File: src/rtl/dl_frame_packer.sv
// -----------------------------------------------------------------------------
// dl_frame_packer
//
// Sits between the delay-line capture register and the uart_tx byte serializer.
// Captured samples are buffered in a small FIFO. Each sample is sent as a framed
// byte stream so the MCU can resynchronise:
//   SYNC_BYTE, [seq], data byte 0 .. DATASIZE/8-1 (LSB first), XOR checksum
// The checksum covers the seq byte (when present) and the data bytes. It does
// not cover SYNC_BYTE. Bytes are paced by the uart_tx tx_dv/tx_done handshake.
//
// Optional feature macro: DL_FRAME_SEQ_EN
//   defined   -> an 8-bit frame sequence number follows SYNC_BYTE; it wraps
//                from 255 to 0 and is part of the checksum.
//   undefined -> no seq byte and no seq register.
//
// Ports
//   clk10m      in   10 MHz system clock; all state changes on its rising edge
//   rst_n       in   synchronous active-low reset
//   smp_valid   in   one-cycle strobe: smp_data holds a new sample
//   smp_data    in   captured delay-line word (DATASIZE bits)
//   tx_dv       out  one-cycle push of tx_byte to uart_tx
//   tx_byte     out  byte for uart_tx; holds its value until the next push
//   tx_done     in   uart_tx one-cycle pulse: byte finished (used only in WAIT)
//   busy        out  high while a frame is in flight
//   fifo_level  out  number of samples currently buffered
//   ovf         out  sticky flag: a sample was dropped because the FIFO was full
//   ovf_clr     in   clears ovf (a drop in the same cycle wins)
// -----------------------------------------------------------------------------
module dl_frame_packer #(
    parameter int         DATASIZE   = 64,
    parameter int         FIFO_DEPTH = 4,
    parameter logic [7:0] SYNC_BYTE  = 8'hA5
) (
    input  logic                          clk10m,
    input  logic                          rst_n,
    input  logic                          smp_valid,
    input  logic [DATASIZE-1:0]           smp_data,
    output logic                          tx_dv,
    output logic [7:0]                    tx_byte,
    input  logic                          tx_done,
    output logic                          busy,
    output logic [$clog2(FIFO_DEPTH):0]   fifo_level,
    output logic                          ovf,
    input  logic                          ovf_clr
);

    localparam int AW     = $clog2(FIFO_DEPTH);
    localparam int CW     = AW + 1;
    localparam int NBYTES = DATASIZE / 8;
`ifdef DL_FRAME_SEQ_EN
    localparam int SEQ_HDR = 1;
`else
    localparam int SEQ_HDR = 0;
`endif
    // Bytes per frame and the frame index of data byte 0.
    localparam int NB   = NBYTES + 2 + SEQ_HDR;
    localparam int DOFF = 1 + SEQ_HDR;
    localparam int IW   = $clog2(NB);

    typedef enum logic [1:0] {
        IDLE,
        SEND,
        WAIT
    } state_t;

    // Selects byte k of the sample; a constant-index loop keeps the select
    // within the word without any variable part-select.
    function automatic logic [7:0] data_byte(input logic [DATASIZE-1:0] w,
                                             input logic [IW-1:0]       k);
        logic [7:0] b;
        b = 8'h00;
        for (int i = 0; i < NBYTES; i++) begin
            if (k == IW'(i)) begin
                b = w[8*i +: 8];
            end
        end
        return b;
    endfunction

    state_t                state_q, state_d;
    logic [AW-1:0]         wr_ptr_q, wr_ptr_d;
    logic [AW-1:0]         rd_ptr_q, rd_ptr_d;
    logic [CW-1:0]         count_q, count_d;
    logic [DATASIZE-1:0]   mem_q [FIFO_DEPTH];
    logic [DATASIZE-1:0]   mem_d [FIFO_DEPTH];
    logic [DATASIZE-1:0]   shadow_q, shadow_d;
    logic [IW-1:0]         idx_q, idx_d;
    logic [7:0]            csum_q, csum_d;
    logic                  ovf_q, ovf_d;
    logic                  tx_dv_q, tx_dv_d;
    logic [7:0]            tx_byte_q, tx_byte_d;
`ifdef DL_FRAME_SEQ_EN
    logic [7:0]            seq_q, seq_d;
`endif

    logic                  full;
    logic                  pop;
    logic                  push;
    logic                  drop;
    logic [7:0]            cur_byte;
    logic                  is_payload;

    // FIFO bookkeeping. A pop in the same cycle frees a slot, so a full FIFO
    // can still accept a sample while the FSM is taking the head.
    always_comb begin
        full     = (count_q == CW'(FIFO_DEPTH));
        push     = smp_valid && (!full || pop);
        drop     = smp_valid && full && !pop;

        mem_d    = mem_q;
        wr_ptr_d = wr_ptr_q;
        rd_ptr_d = rd_ptr_q;
        count_d  = count_q;
        ovf_d    = ovf_q;

        if (push) begin
            mem_d[wr_ptr_q] = smp_data;
            wr_ptr_d        = wr_ptr_q + AW'(1);
        end
        if (pop) begin
            rd_ptr_d = rd_ptr_q + AW'(1);
        end
        if (push && !pop) begin
            count_d = count_q + CW'(1);
        end else if (!push && pop) begin
            count_d = count_q - CW'(1);
        end

        // Clear first so that a drop in the same cycle keeps the flag set.
        if (ovf_clr) begin
            ovf_d = 1'b0;
        end
        if (drop) begin
            ovf_d = 1'b1;
        end
    end

    // Byte at the current frame position and whether it feeds the checksum.
    always_comb begin
        cur_byte   = data_byte(shadow_q, idx_q - IW'(DOFF));
        is_payload = 1'b1;
        if (idx_q == '0) begin
            cur_byte   = SYNC_BYTE;
            is_payload = 1'b0;
        end else if (idx_q == IW'(NB - 1)) begin
            cur_byte   = csum_q;
            is_payload = 1'b0;
        end
`ifdef DL_FRAME_SEQ_EN
        else if (idx_q == IW'(1)) begin
            cur_byte = seq_q;
        end
`endif
    end

    // Frame FSM: IDLE pops a sample, SEND issues one byte, WAIT holds until
    // uart_tx reports the byte finished.
    always_comb begin
        state_d   = state_q;
        idx_d     = idx_q;
        csum_d    = csum_q;
        shadow_d  = shadow_q;
        tx_dv_d   = 1'b0;
        tx_byte_d = tx_byte_q;
        pop       = 1'b0;
`ifdef DL_FRAME_SEQ_EN
        seq_d     = seq_q;
`endif

        case (state_q)
            IDLE: begin
                if (count_q != '0) begin
                    pop      = 1'b1;
                    shadow_d = mem_q[rd_ptr_q];
                    idx_d    = '0;
                    csum_d   = 8'h00;
                    state_d  = SEND;
                end
            end
            SEND: begin
                tx_dv_d   = 1'b1;
                tx_byte_d = cur_byte;
                if (is_payload) begin
                    csum_d = csum_q ^ cur_byte;
                end
                state_d   = WAIT;
            end
            WAIT: begin
                if (tx_done) begin
                    if (idx_q == IW'(NB - 1)) begin
`ifdef DL_FRAME_SEQ_EN
                        seq_d = seq_q + 8'd1;
`endif
                        state_d = IDLE;
                    end else begin
                        idx_d   = idx_q + IW'(1);
                        state_d = SEND;
                    end
                end
            end
            default: begin
                state_d = IDLE;
            end
        endcase
    end

    // Control state and outputs; reset abandons any frame in flight.
    always_ff @(posedge clk10m) begin
        if (!rst_n) begin
            state_q   <= IDLE;
            wr_ptr_q  <= '0;
            rd_ptr_q  <= '0;
            count_q   <= '0;
            ovf_q     <= 1'b0;
            tx_dv_q   <= 1'b0;
            tx_byte_q <= 8'h00;
`ifdef DL_FRAME_SEQ_EN
            seq_q     <= 8'h00;
`endif
        end else begin
            state_q   <= state_d;
            wr_ptr_q  <= wr_ptr_d;
            rd_ptr_q  <= rd_ptr_d;
            count_q   <= count_d;
            ovf_q     <= ovf_d;
            tx_dv_q   <= tx_dv_d;
            tx_byte_q <= tx_byte_d;
`ifdef DL_FRAME_SEQ_EN
            seq_q     <= seq_d;
`endif
        end
    end

    // Datapath storage; always reloaded before use, so no reset needed.
    always_ff @(posedge clk10m) begin
        mem_q    <= mem_d;
        shadow_q <= shadow_d;
        idx_q    <= idx_d;
        csum_q   <= csum_d;
    end

    assign tx_dv      = tx_dv_q;
    assign tx_byte    = tx_byte_q;
    assign busy       = (state_q != IDLE);
    assign fifo_level = count_q;
    assign ovf        = ovf_q;

endmodule

File: config.mk
export PLATFORM = asap7
export DESIGN_NAME = dl_frame_packer
export DESIGN_NICKNAME = d
export VERILOG_FILES = /design/src/rtl/dl_frame_packer.sv
export SDC_FILE = /design/constraint.sdc
export NUM_CORES = 1
export LEC_CHECK = 0
export BUFFER_PORTS_ARGS = -buffer_cell BUFx4_ASAP7_75t_R
export CORE_AREA = 1 1 29.1 29.3
export CORNER = BC
export CTS_CLUSTER_DIAMETER = 5
export CTS_CLUSTER_SIZE = 40
export DETAILED_ROUTE_END_ITERATION = 8
export DIE_AREA = 0 0 30.1 30.3
export GPL_TIMING_DRIVEN = 0
export PLACE_DENSITY = 0.51
export SYNTH_ARGS = -nofsm -noshare
export SYNTH_HDL_FRONTEND = slang
export SYNTH_SLANG_ARGS = --single-unit
File: constraint.sdc
# times in ps, capacitances in fF
create_clock -name clk10m -period 465 [get_ports clk10m]
set_input_delay 46.5 -clock clk10m [delete_from_list [all_inputs] [get_ports clk10m]]
set_output_delay 46.5 -clock clk10m [all_outputs]
set_load 1 [all_outputs]
==> qor.csv, run 1 <==
stage;metric;value;unit
status;status;finished clean;
logic_synthesis;netlist_area;234;sq um
logic_synthesis;synth.largest_area_cell;DFFHQNx1;
global_route;track_usage;8.58;%
finish;final_nets;2054;
setup_path;cpMaxStageDelayCell;DFFHQNx1;
setup_path;crit_top_cell;BUFx12f;
timing;max_slew.worst_pin.slew;70.9;ps
cts;insertion_delay;83;ps
cts;clkTransAtPathRegs;10;ps
logic_synthesis;yosysWarnings;1;
floorplanning;core_area;787;sq um
logic_synthesis;ys_seq_elements;351;
setup_path;path_cells;BUFx6f, NAND2x2, AND4x2, NOR2x2, AND3x2, BUFx12f, BUFx12f, NOR2x1, AO21x2;
cts;clock-root-buffer;BUFx8;
cts;cts_resized;0;
job;cap_violations;0;
setup_path;startpoint_type;flop;
finish;antenna_cells;0;
logic_synthesis;seq_area_frac_synth;43.7;%
setup_path;cp.arrival;309;ps
placement;gp_congestion;0.625;
finish;area_growth;23.3;%
logic_synthesis;synth_ff_type;DFFHQNx1;
timing;rsz0062_at_grt;no;
cts;clock_path_buffers;3;
timing;max_freq;4050;MHz
global_route;grt-ovfl-total;0;
logic_synthesis;synth_top_area_share;43.7;%
floorplanning;die_y;30.3;um
setup_path;critical_path.max_fanout;10;
logic_synthesis;ys_types;34;
routing;drc;0;
routing;first_iter_violations;385;
setup_path;critPathLaunch;state_q[1]$_SDFFE_PN0P_;
floorplanning;num_io_pins;83;
setup_path;reg2reg_from;state_q[1]$_SDFFE_PN0P_;
finish;multi_input_area;112;sq um
floorplanning;num_rows;104;
cts;numCtsBuffers;57;
global_route;grt_pass1_vias;15300;
floorplanning;die_w;30.1;um
hold_path;worstHoldStart;smp_data[56];
setup_path;end_kind;flop;
timing;tns;0;ps
finish;drive_above_1_share;45.9;%
timing;slew_viol_final;0;
timing;setup_violations;0;
floorplanning;initial_core_util;29.7;%
routing;ant_nets;0;
global_route;grt_pass1_wl;9430;um
logic_synthesis;syn_nets;1771;
routing;vias_per_cell;7.25;
placement;dpl.hpwl;4600;um
timing;hold_viol;0;
timing;timing.final.crit_share;53.1;%
timing;fin_crit;247;ps
logic_synthesis;synthCells;1702;
routing;wirelength;6610;um
cts;cts_tree;built;
power_and_ir_drop;peakVddDrop;6420;uV
timing;slew_headroom;77.8;%
logic_synthesis;synth_area_per_cell;0.137;sq um
hold_path;min_path_type;input port to flop;
power_and_ir_drop;power.leakage;0.189;uW
logic_synthesis;async_flop_share;0;%
logic_synthesis;yosys-top-cells-area;DFFHQNx1, NOR2x1, AO21x2;
cts;cts_max_level;2;
timing;timing.clock.skew;12.8;ps
power_and_ir_drop;powerDensity;23100;nW/um^2
routing;dr.pass1.iters;4;
routing;wire_per_inst;2.88;um
floorplanning;die_area;912;sq um
setup_path;max_stage_delay;37;ps
global_route;grt_max_degree;17;
placement;port_buffers;82;
cts;cts.sinks;351;
finish;n_fill_cell;3848;
placement;placed_cells;2045;
routing;vias;16600;
finish;fin_cells;2294;
setup_path;critPathKind;flop to flop;
finish;seq_area;102;sq um
setup_path;crit_required;527;ps
-- metal layers --
layer / wire length [um] / track usage [%]
M6: 0 / 0
M4: 508 / 2.35
M3: 3070 / 16.7
M2: 2860 / 21.0
M7: 0 / 0
M5: 175 / 1.76
-- report_power, final --
group / switching (uW) / internal (uW)
combinational: 1040 / 1200
clock: 732 / 1410
sequential: 345 / 1940
total: 2120 / 4550
-- worst max-delay path: cells and delay by family (launching register included) --
kind                   cells  cell delay, ps
AOI/OAI and AO/OA          1              12
buffers and inverters      3              58
DFF                        1              37
and+or+nand+nor            5              99
-- repair_timing --
item,CTS,global route
hold endpoints to repair,268,7
hold buffers,138,4
setup buffers,0,0
-- cells in the mapped netlist, types with 2 or more instances --
cell and instances:
BUFx12f 27, AO21x2 218, OA21x2 19, AO221x1 29, BUFx3 5, NOR3x1 2, INVx1 70, OR3x1 32
AOI21x1 72, OAI21x1 10, NAND2x1 68, AND4x1 14, AND3x1 17, AO21x1 127, AND2x2 105, AND3x2 4
BUFx2 71, BUFx6f 23, AO32x1 3, DFFHQNx1 351, OR4x1 19, BUFx4f 6, OA211x2 72, AO33x2 2
XNOR2x2 5, NOR2x1 278, AND5x1 5, OR2x2 42
-- cells by family after synthesis --
logic type | share of synthesized area, %
and+or+nand+nor | 22.5
AOI/OAI and AO/OA | 25.0
DFF | 43.7
xor gates and xnor gates | 0.343
buffers and inverters | 8.47
-- worst paths after layout --
kind	slack, ps	cells after the start	to
worst min register to register	37	1	shadow_q[7]$_DFFE_PP_
worst min-delay path	6	3	mem_q[184]$_DFFE_PP_
worst max register to register	218	9	mem_q[184]$_DFFE_PP_
worst max-delay path	218	9	mem_q[184]$_DFFE_PP_
-- layout make-up --
class / instances / area share (%)
Sequential cell: 351 / 35.5
Tap cell: 261 / 2.64
Clock buffer: 73 / 7.49
Buffer: 132 / 5.81
Multi-Input combinational cell: 1149 / 38.8
Inverter: 70 / 1.06
Clock inverter: 34 / 2.26
Timing Repair Buffer: 224 / 6.49
-- cells in the final DEF (no fill, tap or decap), types with 2 or more instances in the layout --
cell	synthesis	final
BUFx4f	6	8
AO221x1	29	29
NAND2x1	68	68
OA211x2	72	72
OR3x1	32	32
XNOR2x2	5	5
INVx3	0	8
BUFx12f	27	27
BUFx16f	0	52
OA21x2	19	19
BUFx6f	23	23
BUFx12	0	6
CKINVDCx6p67	0	5
AOI21x1	72	72
OAI21x1	10	10
CKINVDCx8	0	3
INVx1	70	70
AO33x2	2	2
BUFx3	5	5
INVx5	0	8
AND5x1	5	5
NOR3x1	2	2
NOR2x1	278	278
BUFx2	71	216
AO21x1	127	127
INVx6	0	5
AND2x2	105	105
OR2x2	42	42
AND3x1	17	17
BUFx4	0	82
AND4x1	14	14
DFFHQNx1	351	351
AO21x2	218	218
AO32x1	3	3
BUFx24	0	5
BUFx8	0	5
OR4x1	19	19
AND3x2	4	4
-- per-stage QoR --
stage                     utilization [%]  hold slack [ps]  power [uW]  area (sq um)  setup slack, ps
final                                36.7             6.17        6670           288              218
after CTS                            36.6            0.356        6680           288              226
after floorplan                         -             34.0        4120           234              253
after global placement               31.8             36.4        4500           250              228
after global routing                 36.7            0.729        6850           288              216
after detailed placement             31.8             36.9        4520           250              229
-- state kept, by name, indices dropped and copies added, names as in the netlist --
name / flops
state_q: 2
ovf: 1
tx_dv: 1
rd_ptr_q: 2
fifo_level: 3
tx_byte: 8
mem_q: 256
wr_ptr_q: 2
idx_q: 4
shadow_q: 64
csum_q: 8
No activity file was read; power rests on OpenSTA's default activity.
==> inputs of run 2 (changes only) <==
--- a/config.mk
+++ b/config.mk
@@ -5,13 +5,14 @@
 export SDC_FILE = /design/constraint.sdc
 export NUM_CORES = 1
 export LEC_CHECK = 0
+export ABC_AREA = 1
 export BUFFER_PORTS_ARGS = -buffer_cell BUFx4_ASAP7_75t_R
-export CORE_AREA = 1 1 29.1 29.3
+export CORE_AREA = 1 1 28.7 28.9
 export CORNER = BC
 export CTS_CLUSTER_DIAMETER = 5
 export CTS_CLUSTER_SIZE = 40
 export DETAILED_ROUTE_END_ITERATION = 8
-export DIE_AREA = 0 0 30.1 30.3
+export DIE_AREA = 0 0 29.7 29.9
 export GPL_TIMING_DRIVEN = 0
 export PLACE_DENSITY = 0.51
 export SYNTH_ARGS = -nofsm -noshare
==> constraint.sdc (replaced) <==
# times in ps, capacitances in fF
create_clock -name clk10m -period 235 [get_ports clk10m]
set_input_delay 23.5 -clock clk10m [delete_from_list [all_inputs] [get_ports clk10m]]
set_output_delay 23.5 -clock clk10m [all_outputs]
set_load 1 [all_outputs]
==> qor.csv, run 2 <==
stage;metric;value;unit
logic_synthesis;synth_area_per_cell;0.137;sq um
global_route;grt-ovfl-total;0;
global_route;grt_pass1_wl;9200;um
routing;wire_per_inst;2.63;um
hold_path;hold_path_end;mem_q[195]$_DFFE_PP_;
cts;insertion_delay;82;ps
status;status;finished clean;
hold_path;min_path_type;input port to flop;
logic_synthesis;netlist_area;228;sq um
floorplanning;num_rows;103;
cts;clkTransAtPathRegs;10;ps
placement;dpl.hpwl;4360;um
finish;final_nets;2165;
setup_path;critPathKind;flop to flop;
hold_path;holdPathStages;5;
timing;max_freq;4360;MHz
setup_path;crit_top_cell;NOR2x1;
logic_synthesis;synthCells;1670;
cts;clock_path_buffers;3;
timing;setup_ws;5.90;ps
finish;final_common_cell;AO21x1;
logic_synthesis;async_flop_share;0;%
floorplanning;die_area;888;sq um
cts;cts.sinks;351;
logic_synthesis;synth_ff_type;DFFHQNx1;
setup_path;critPathBufInv;2;
routing;dr.pass1.iters;5;
floorplanning;die_w;29.7;um
timing;timing.final.crit_share;97.5;%
logic_synthesis;seq_area_frac_synth;44.8;%
routing;vias_per_cell;6.90;
logic_synthesis;yosysWarnings;1;
finish;final_cell_mix;AO21x1, NOR2x1, DFFHQNx1;
logic_synthesis;synth.most_common_cell;AO21x1;
setup_path;reg2reg_depth;10;
setup_path;cp.arrival;292;ps
setup_path;rr_endpoint;csum_q[6]$_SDFFCE_PN0P_;
finish;n_fill_cell;3764;
placement;dp_slack;-6.70;ps
timing;timing.clock.skew;10.0;ps
cts;cts_max_level;2;
setup_path;cp_top_family;simple AND/OR/NAND/NOR gates;
routing;first_iter_violations;260;
routing;wirelength;6300;um
timing;fin_crit;229;ps
finish;top_regs;mem_q x256, shadow_q x64;
routing;drc;0;
logic_synthesis;synth_comb_area_leader;compound AO/OA/AOI/OAI gates;
finish;seq_area;102;sq um
setup_path;critical_path.max_fanout;6;
finish;area_growth;27.5;%
setup_path;max_stage_delay;52;ps
finish;antenna_cells;0;
logic_synthesis;synth-simple-area-share;20.5;%
logic_synthesis;syn_nets;1739;
global_route;track_usage;8.47;%
placement;gp_congestion;0.574;
setup_path;startpoint_type;flop;
global_route;grt_pass1_vias;15500;
cts;cts_tree;built;
cts;clock-root-buffer;BUFx8;
setup_path;reg2reg_setup_slack;6;ps
routing;vias;16500;
floorplanning;core_area;769;sq um
timing;max_slew.worst_pin.slew;66.2;ps
logic_synthesis;ys_seq_elements;351;
timing;hold_viol;0;
setup_path;reg2reg_from;idx_q[3]$_SDFFCE_PN0P_;
placement;port_buffers;82;
logic_synthesis;synth_xor_area_share;0;%
global_route;grt_max_degree;16;
logic_synthesis;synth_compound_area_share;27.5;%
floorplanning;die_y;29.9;um
hold_path;worstHoldStart;smp_data[3];
floorplanning;num_io_pins;83;
finish;multi_input_area;110;sq um
timing;setup_violations;0;
floorplanning;initial_core_util;29.7;%
setup_path;cpMaxStageDelayCell;DFFHQNx1;
setup_path;end_kind;flop;
finish;regMostFlops;mem_q;
setup_path;path_cells;INVx2, NAND2x1, NOR2x2, INVx3, NOR2x1, NOR2x1, NAND3x1, OAI21x1, AND2x2, NOR2x1;
power_and_ir_drop;peakVddDrop;15400;uV
timing;tns;0;ps
routing;ant_nets;0;
logic_synthesis;synth_common_cells;AO21x1, NOR2x1, DFFHQNx1;
power_and_ir_drop;power.leakage;0.180;uW
logic_synthesis;ys_types;30;
timing;slew_viol_final;0;
logic_synthesis;synth.largest_area_cell;DFFHQNx1;
logic_synthesis;yosys-top-cells-area;DFFHQNx1, AO21x1, NOR2x1;
timing;slew_headroom;79.3;%
power_and_ir_drop;powerDensity;48000;nW/um^2
setup_path;crit_required;298;ps
logic_synthesis;synth_top_area_share;44.8;%
logic_synthesis;synthAdderAreaFrac;0;%
job;cap_violations;0;
cts;numCtsBuffers;52;
finish;largest_register_ffs;256;
finish;drive_above_1_share;34.5;%
==> run 2: report_power, final <==
part / switching [uW] / internal [uW] / total [uW]
combinational: 2530 / 2560 / 5090
clock: 1350 / 2650 / 4000
sequential: 757 / 4110 / 4860
==> run 2: layout make-up <==
type	count	area share [%]
Clock buffer	73	7.20
Tap cell	258	2.59
Timing Repair Buffer	372	10.2
Sequential cell	351	35.2
Buffer	115	4.94
Inverter	50	0.782
Multi-Input combinational cell	1154	37.6
Clock inverter	25	1.43
==> run 2: metal layers <==
| metal | share of wire, % | up-vias | wire, um | GRT usage, % |
|---|---|---|---|---|
| M2 | 44 | 9273 | 2740 | 20.7 |
| M3 | 48 | 675 | 3050 | 17.4 |
| M4 | 6.0 | 118 | 379 | 1.46 |
| M6 | 0 | 0 | 0 | 0 |
| M5 | 2.0 | 2 | 129 | 1.45 |
| M1 | - | 6472 | - | - |
| M7 | 0 | - | 0 | 0 |
==> run 2: how the worst max path moves through the flow <==
| stage | depth (start not counted) | startpoint | slack (ps) | endpoint |
|---|---|---|---|---|
| floorplan | 7 | state_q[1]$_SDFFE_PN0P_ | 30 | mem_q[107]$_DFFE_PP_ |
| detailed placement | 7 | state_q[1]$_SDFFE_PN0P_ | -7 | mem_q[150]$_DFFE_PP_ |
| global route | 9 | state_q[0]$_SDFFE_PN0P_ | -0.5 | mem_q[247]$_DFFE_PP_ |
| global placement | 7 | state_q[1]$_SDFFE_PN0P_ | -5 | mem_q[152]$_DFFE_PP_ |
| finish | 10 | idx_q[3]$_SDFFCE_PN0P_ | 6 | csum_q[6]$_SDFFCE_PN0P_ |
| CTS | 7 | fifo_level[0]$_SDFFE_PN0P_ | 1 | shadow_q[25]$_DFFE_PP_ |
==> run 2: worst register-to-register path, stage delays in order (launching register included) <==
cell      delay [ps]
DFFHQNx1          52
INVx2             18
NAND2x1           16
NOR2x2            20
INVx3             16
NOR2x1            18
NOR2x1            14
NAND3x1           20
OAI21x1           15
AND2x2            18
NOR2x1             8
==> run 2: cell families (layout without fill, tap and decap cells) <==
group / after synthesis / in the layout
AOI/OAI and AO/OA: 646 / 646
DFF: 351 / 351
buffers and inverters: 165 / 635
and+or+nand+nor: 508 / 508
==> run 2: per-stage QoR <==
step	hold slack (ps)	instances	utilization, %	power, uW	instance area, sq um
6_report	2.93	2398	37.8	14000	291
5_1_grt	0.334	2398	37.8	14400	291
4_1_cts	0.0669	2392	37.7	14000	290
3_5_place_dp	34.8	2010	31.8	9770	244
3_3_place_gp	34.9	2010	31.8	9730	244
2_1_floorplan	22.3	1670	-	8960	228
==> run 2: what timing repair did <==
item	4_1_cts	5_1_grt
pin swaps	3	2
hold buffers	279	0
setup buffers	5	6
endpoints found under the hold margin	272	0
resized for setup	7	3
endpoints found under the setup margin	193	97
==> inputs of run 3 (changes only) <==
--- a/config.mk
+++ b/config.mk
@@ -7,12 +7,13 @@
 export LEC_CHECK = 0
 export ABC_AREA = 1
 export BUFFER_PORTS_ARGS = -buffer_cell BUFx4_ASAP7_75t_R
-export CORE_AREA = 1 1 28.7 28.9
+export CAP_MARGIN = 20
+export CORE_AREA = 0.8 0.8 28.5 28.7
 export CORNER = BC
 export CTS_CLUSTER_DIAMETER = 5
 export CTS_CLUSTER_SIZE = 40
 export DETAILED_ROUTE_END_ITERATION = 8
-export DIE_AREA = 0 0 29.7 29.9
+export DIE_AREA = 0 0 29.3 29.5
 export GPL_TIMING_DRIVEN = 0
 export PLACE_DENSITY = 0.51
 export SYNTH_ARGS = -nofsm -noshare
==> qor.csv, run 3 (synthesis results as in run 2) <==
stage;metric;value;unit
status;status;finished clean;
finish;final_common_cell;AO21x1;
routing;vias;16300;
timing;hold_viol;0;
global_route;grt_pass1_wl;9160;um
routing;vias_per_cell;7.04;
setup_path;crit_required;296;ps
timing;setup_ws;3.59;ps
timing;timing.clock.skew;8.66;ps
setup_path;cp.arrival;293;ps
global_route;grt-ovfl-total;0;
timing;setup_violations;0;
cts;clock_path_buffers;3;
finish;final_cell_mix;AO21x1, NOR2x1, DFFHQNx1;
timing;slew_viol_final;0;
timing;rsz0062_at_grt;no;
floorplanning;die_area;864;sq um
floorplanning;core_area;769;sq um
timing;slew_headroom;75.4;%
routing;dr.pass1.iters;4;
cts;numCtsBuffers;53;
finish;antenna_cells;0;
cts;insertion_delay;77;ps
routing;first_iter_violations;292;
setup_path;reg2reg_depth;8;
cts;cts.sinks;351;
placement;port_buffers;82;
finish;n_fill_cell;3660;
routing;drc;0;
job;cap_violations;0;
hold_path;min_path_type;input port to flop;
placement;dp_slack;-5.14;ps
finish;postLayoutCellArea;286;sq um
timing;max_slew.worst_pin.slew;78.7;ps
hold_path;holdPathStages;5;
floorplanning;num_io_pins;83;
power_and_ir_drop;peakVddDrop;12600;uV
floorplanning;initial_core_util;29.7;%
finish;area_growth;25.1;%
timing;fin_crit;231;ps
routing;wirelength;6300;um
global_route;track_usage;8.76;%
placement;gp_congestion;0.566;
cts;clkTransAtPathRegs;10;ps
cts;cts_max_level;2;
floorplanning;num_rows;103;
setup_path;startpoint_type;flop;
setup_path;critical_path.max_fanout;10;
cts;cts_tree;built;
floorplanning;die_y;29.5;um
placement;dpl.hpwl;4360;um
finish;largest_register_ffs;256;
power_and_ir_drop;powerDensity;48500;nW/um^2
placement;place_area;244;sq um
power_and_ir_drop;finalPower;13800;uW
finish;final_nets;2088;
finish;final_util;37.1;%
global_route;grt_max_degree;14;
timing;max_freq;4320;MHz
floorplanning;die_w;29.3;um
timing;timing.final.crit_share;98.5;%
routing;wire_per_inst;2.71;um
setup_path;end_kind;flop;
cts;clock-root-buffer;BUFx8;
finish;regMostFlops;mem_q;
global_route;grt_pass1_vias;15300;
power_and_ir_drop;power.leakage;0.176;uW
finish;top_regs;mem_q x256, shadow_q x64;
setup_path;critPathKind;flop to flop;
timing;tns;0;ps
routing;ant_nets;0;
finish;drive_above_1_share;32.0;%
[run 3: cell types whose count changed in the layout (fill, tap and decap cells not counted), sizes merged]
cell	previous run	this run
BUF	560	484
CKINVDC	5	6
INV	70	68
[run 3: power by group]
part / internal [uW] / switching [uW]
sequential: 4110 / 756
combinational: 2470 / 2510
clock: 2690 / 1310
total: 9260 / 4580
[run 3: final cells by class]
class | instances | area, sq um | area share [%]
plain buffers | 115 | 14.5 | 5.08
clock buffers | 75 | 21.7 | 7.59
clock inverters | 24 | 3.82 | 1.34
inverters | 50 | 2.29 | 0.802
multi-input cells | 1154 | 109 | 38.3
flip-flops and latches | 351 | 102 | 35.9
well taps | 258 | 7.52 | 2.64
repair buffers | 294 | 23.9 | 8.36
[run 3: worst paths after layout]
kind / endpoint / startpoint / slack [ps]
worst max-delay path: mem_q[99]$_DFFE_PP_ / state_q[1]$_SDFFE_PN0P_ / 4
worst min-delay path: mem_q[72]$_DFFE_PP_ / smp_data[8] / 5
worst max register to register: mem_q[99]$_DFFE_PP_ / state_q[1]$_SDFFE_PN0P_ / 4
worst min register to register: shadow_q[31]$_DFFE_PP_ / shadow_q[31]$_DFFE_PP_ / 35
[run 3: stage by stage]
stage	std cells	hold WS [ps]
global placement	2010	34.9
global route	2321	0.631
detailed placement	2010	34.9
finish	2321	4.54
floorplan	1670	22.3
CTS	2319	0.0421
[run 3: per-layer routing]
layer	up-vias	track usage, %	routed length [um]
M6	2	0	0
M4	125	1.63	366
M1	6318	-	-
M5	2	1.40	114
M3	674	18.2	3070
M2	9223	21.1	2740
M7	-	0	2
[run 3: timing repair]
action	in CTS	in global routing
pin swaps	1	2
hold buffers	208	0
setup buffers	2	2
endpoints found under the hold margin	271	0
gates resized for setup	7	7
endpoints found under the setup margin	113	155
[run 3: critical path: stages (launching register included)]
cell,delay (ps)
DFFHQNx2,43
AND2x4,23
NOR2x2,10
AOI21x1,21
AND3x4,34
BUFx12f,16
BUFx12f,23
NOR2x1,10
AO21x1,13
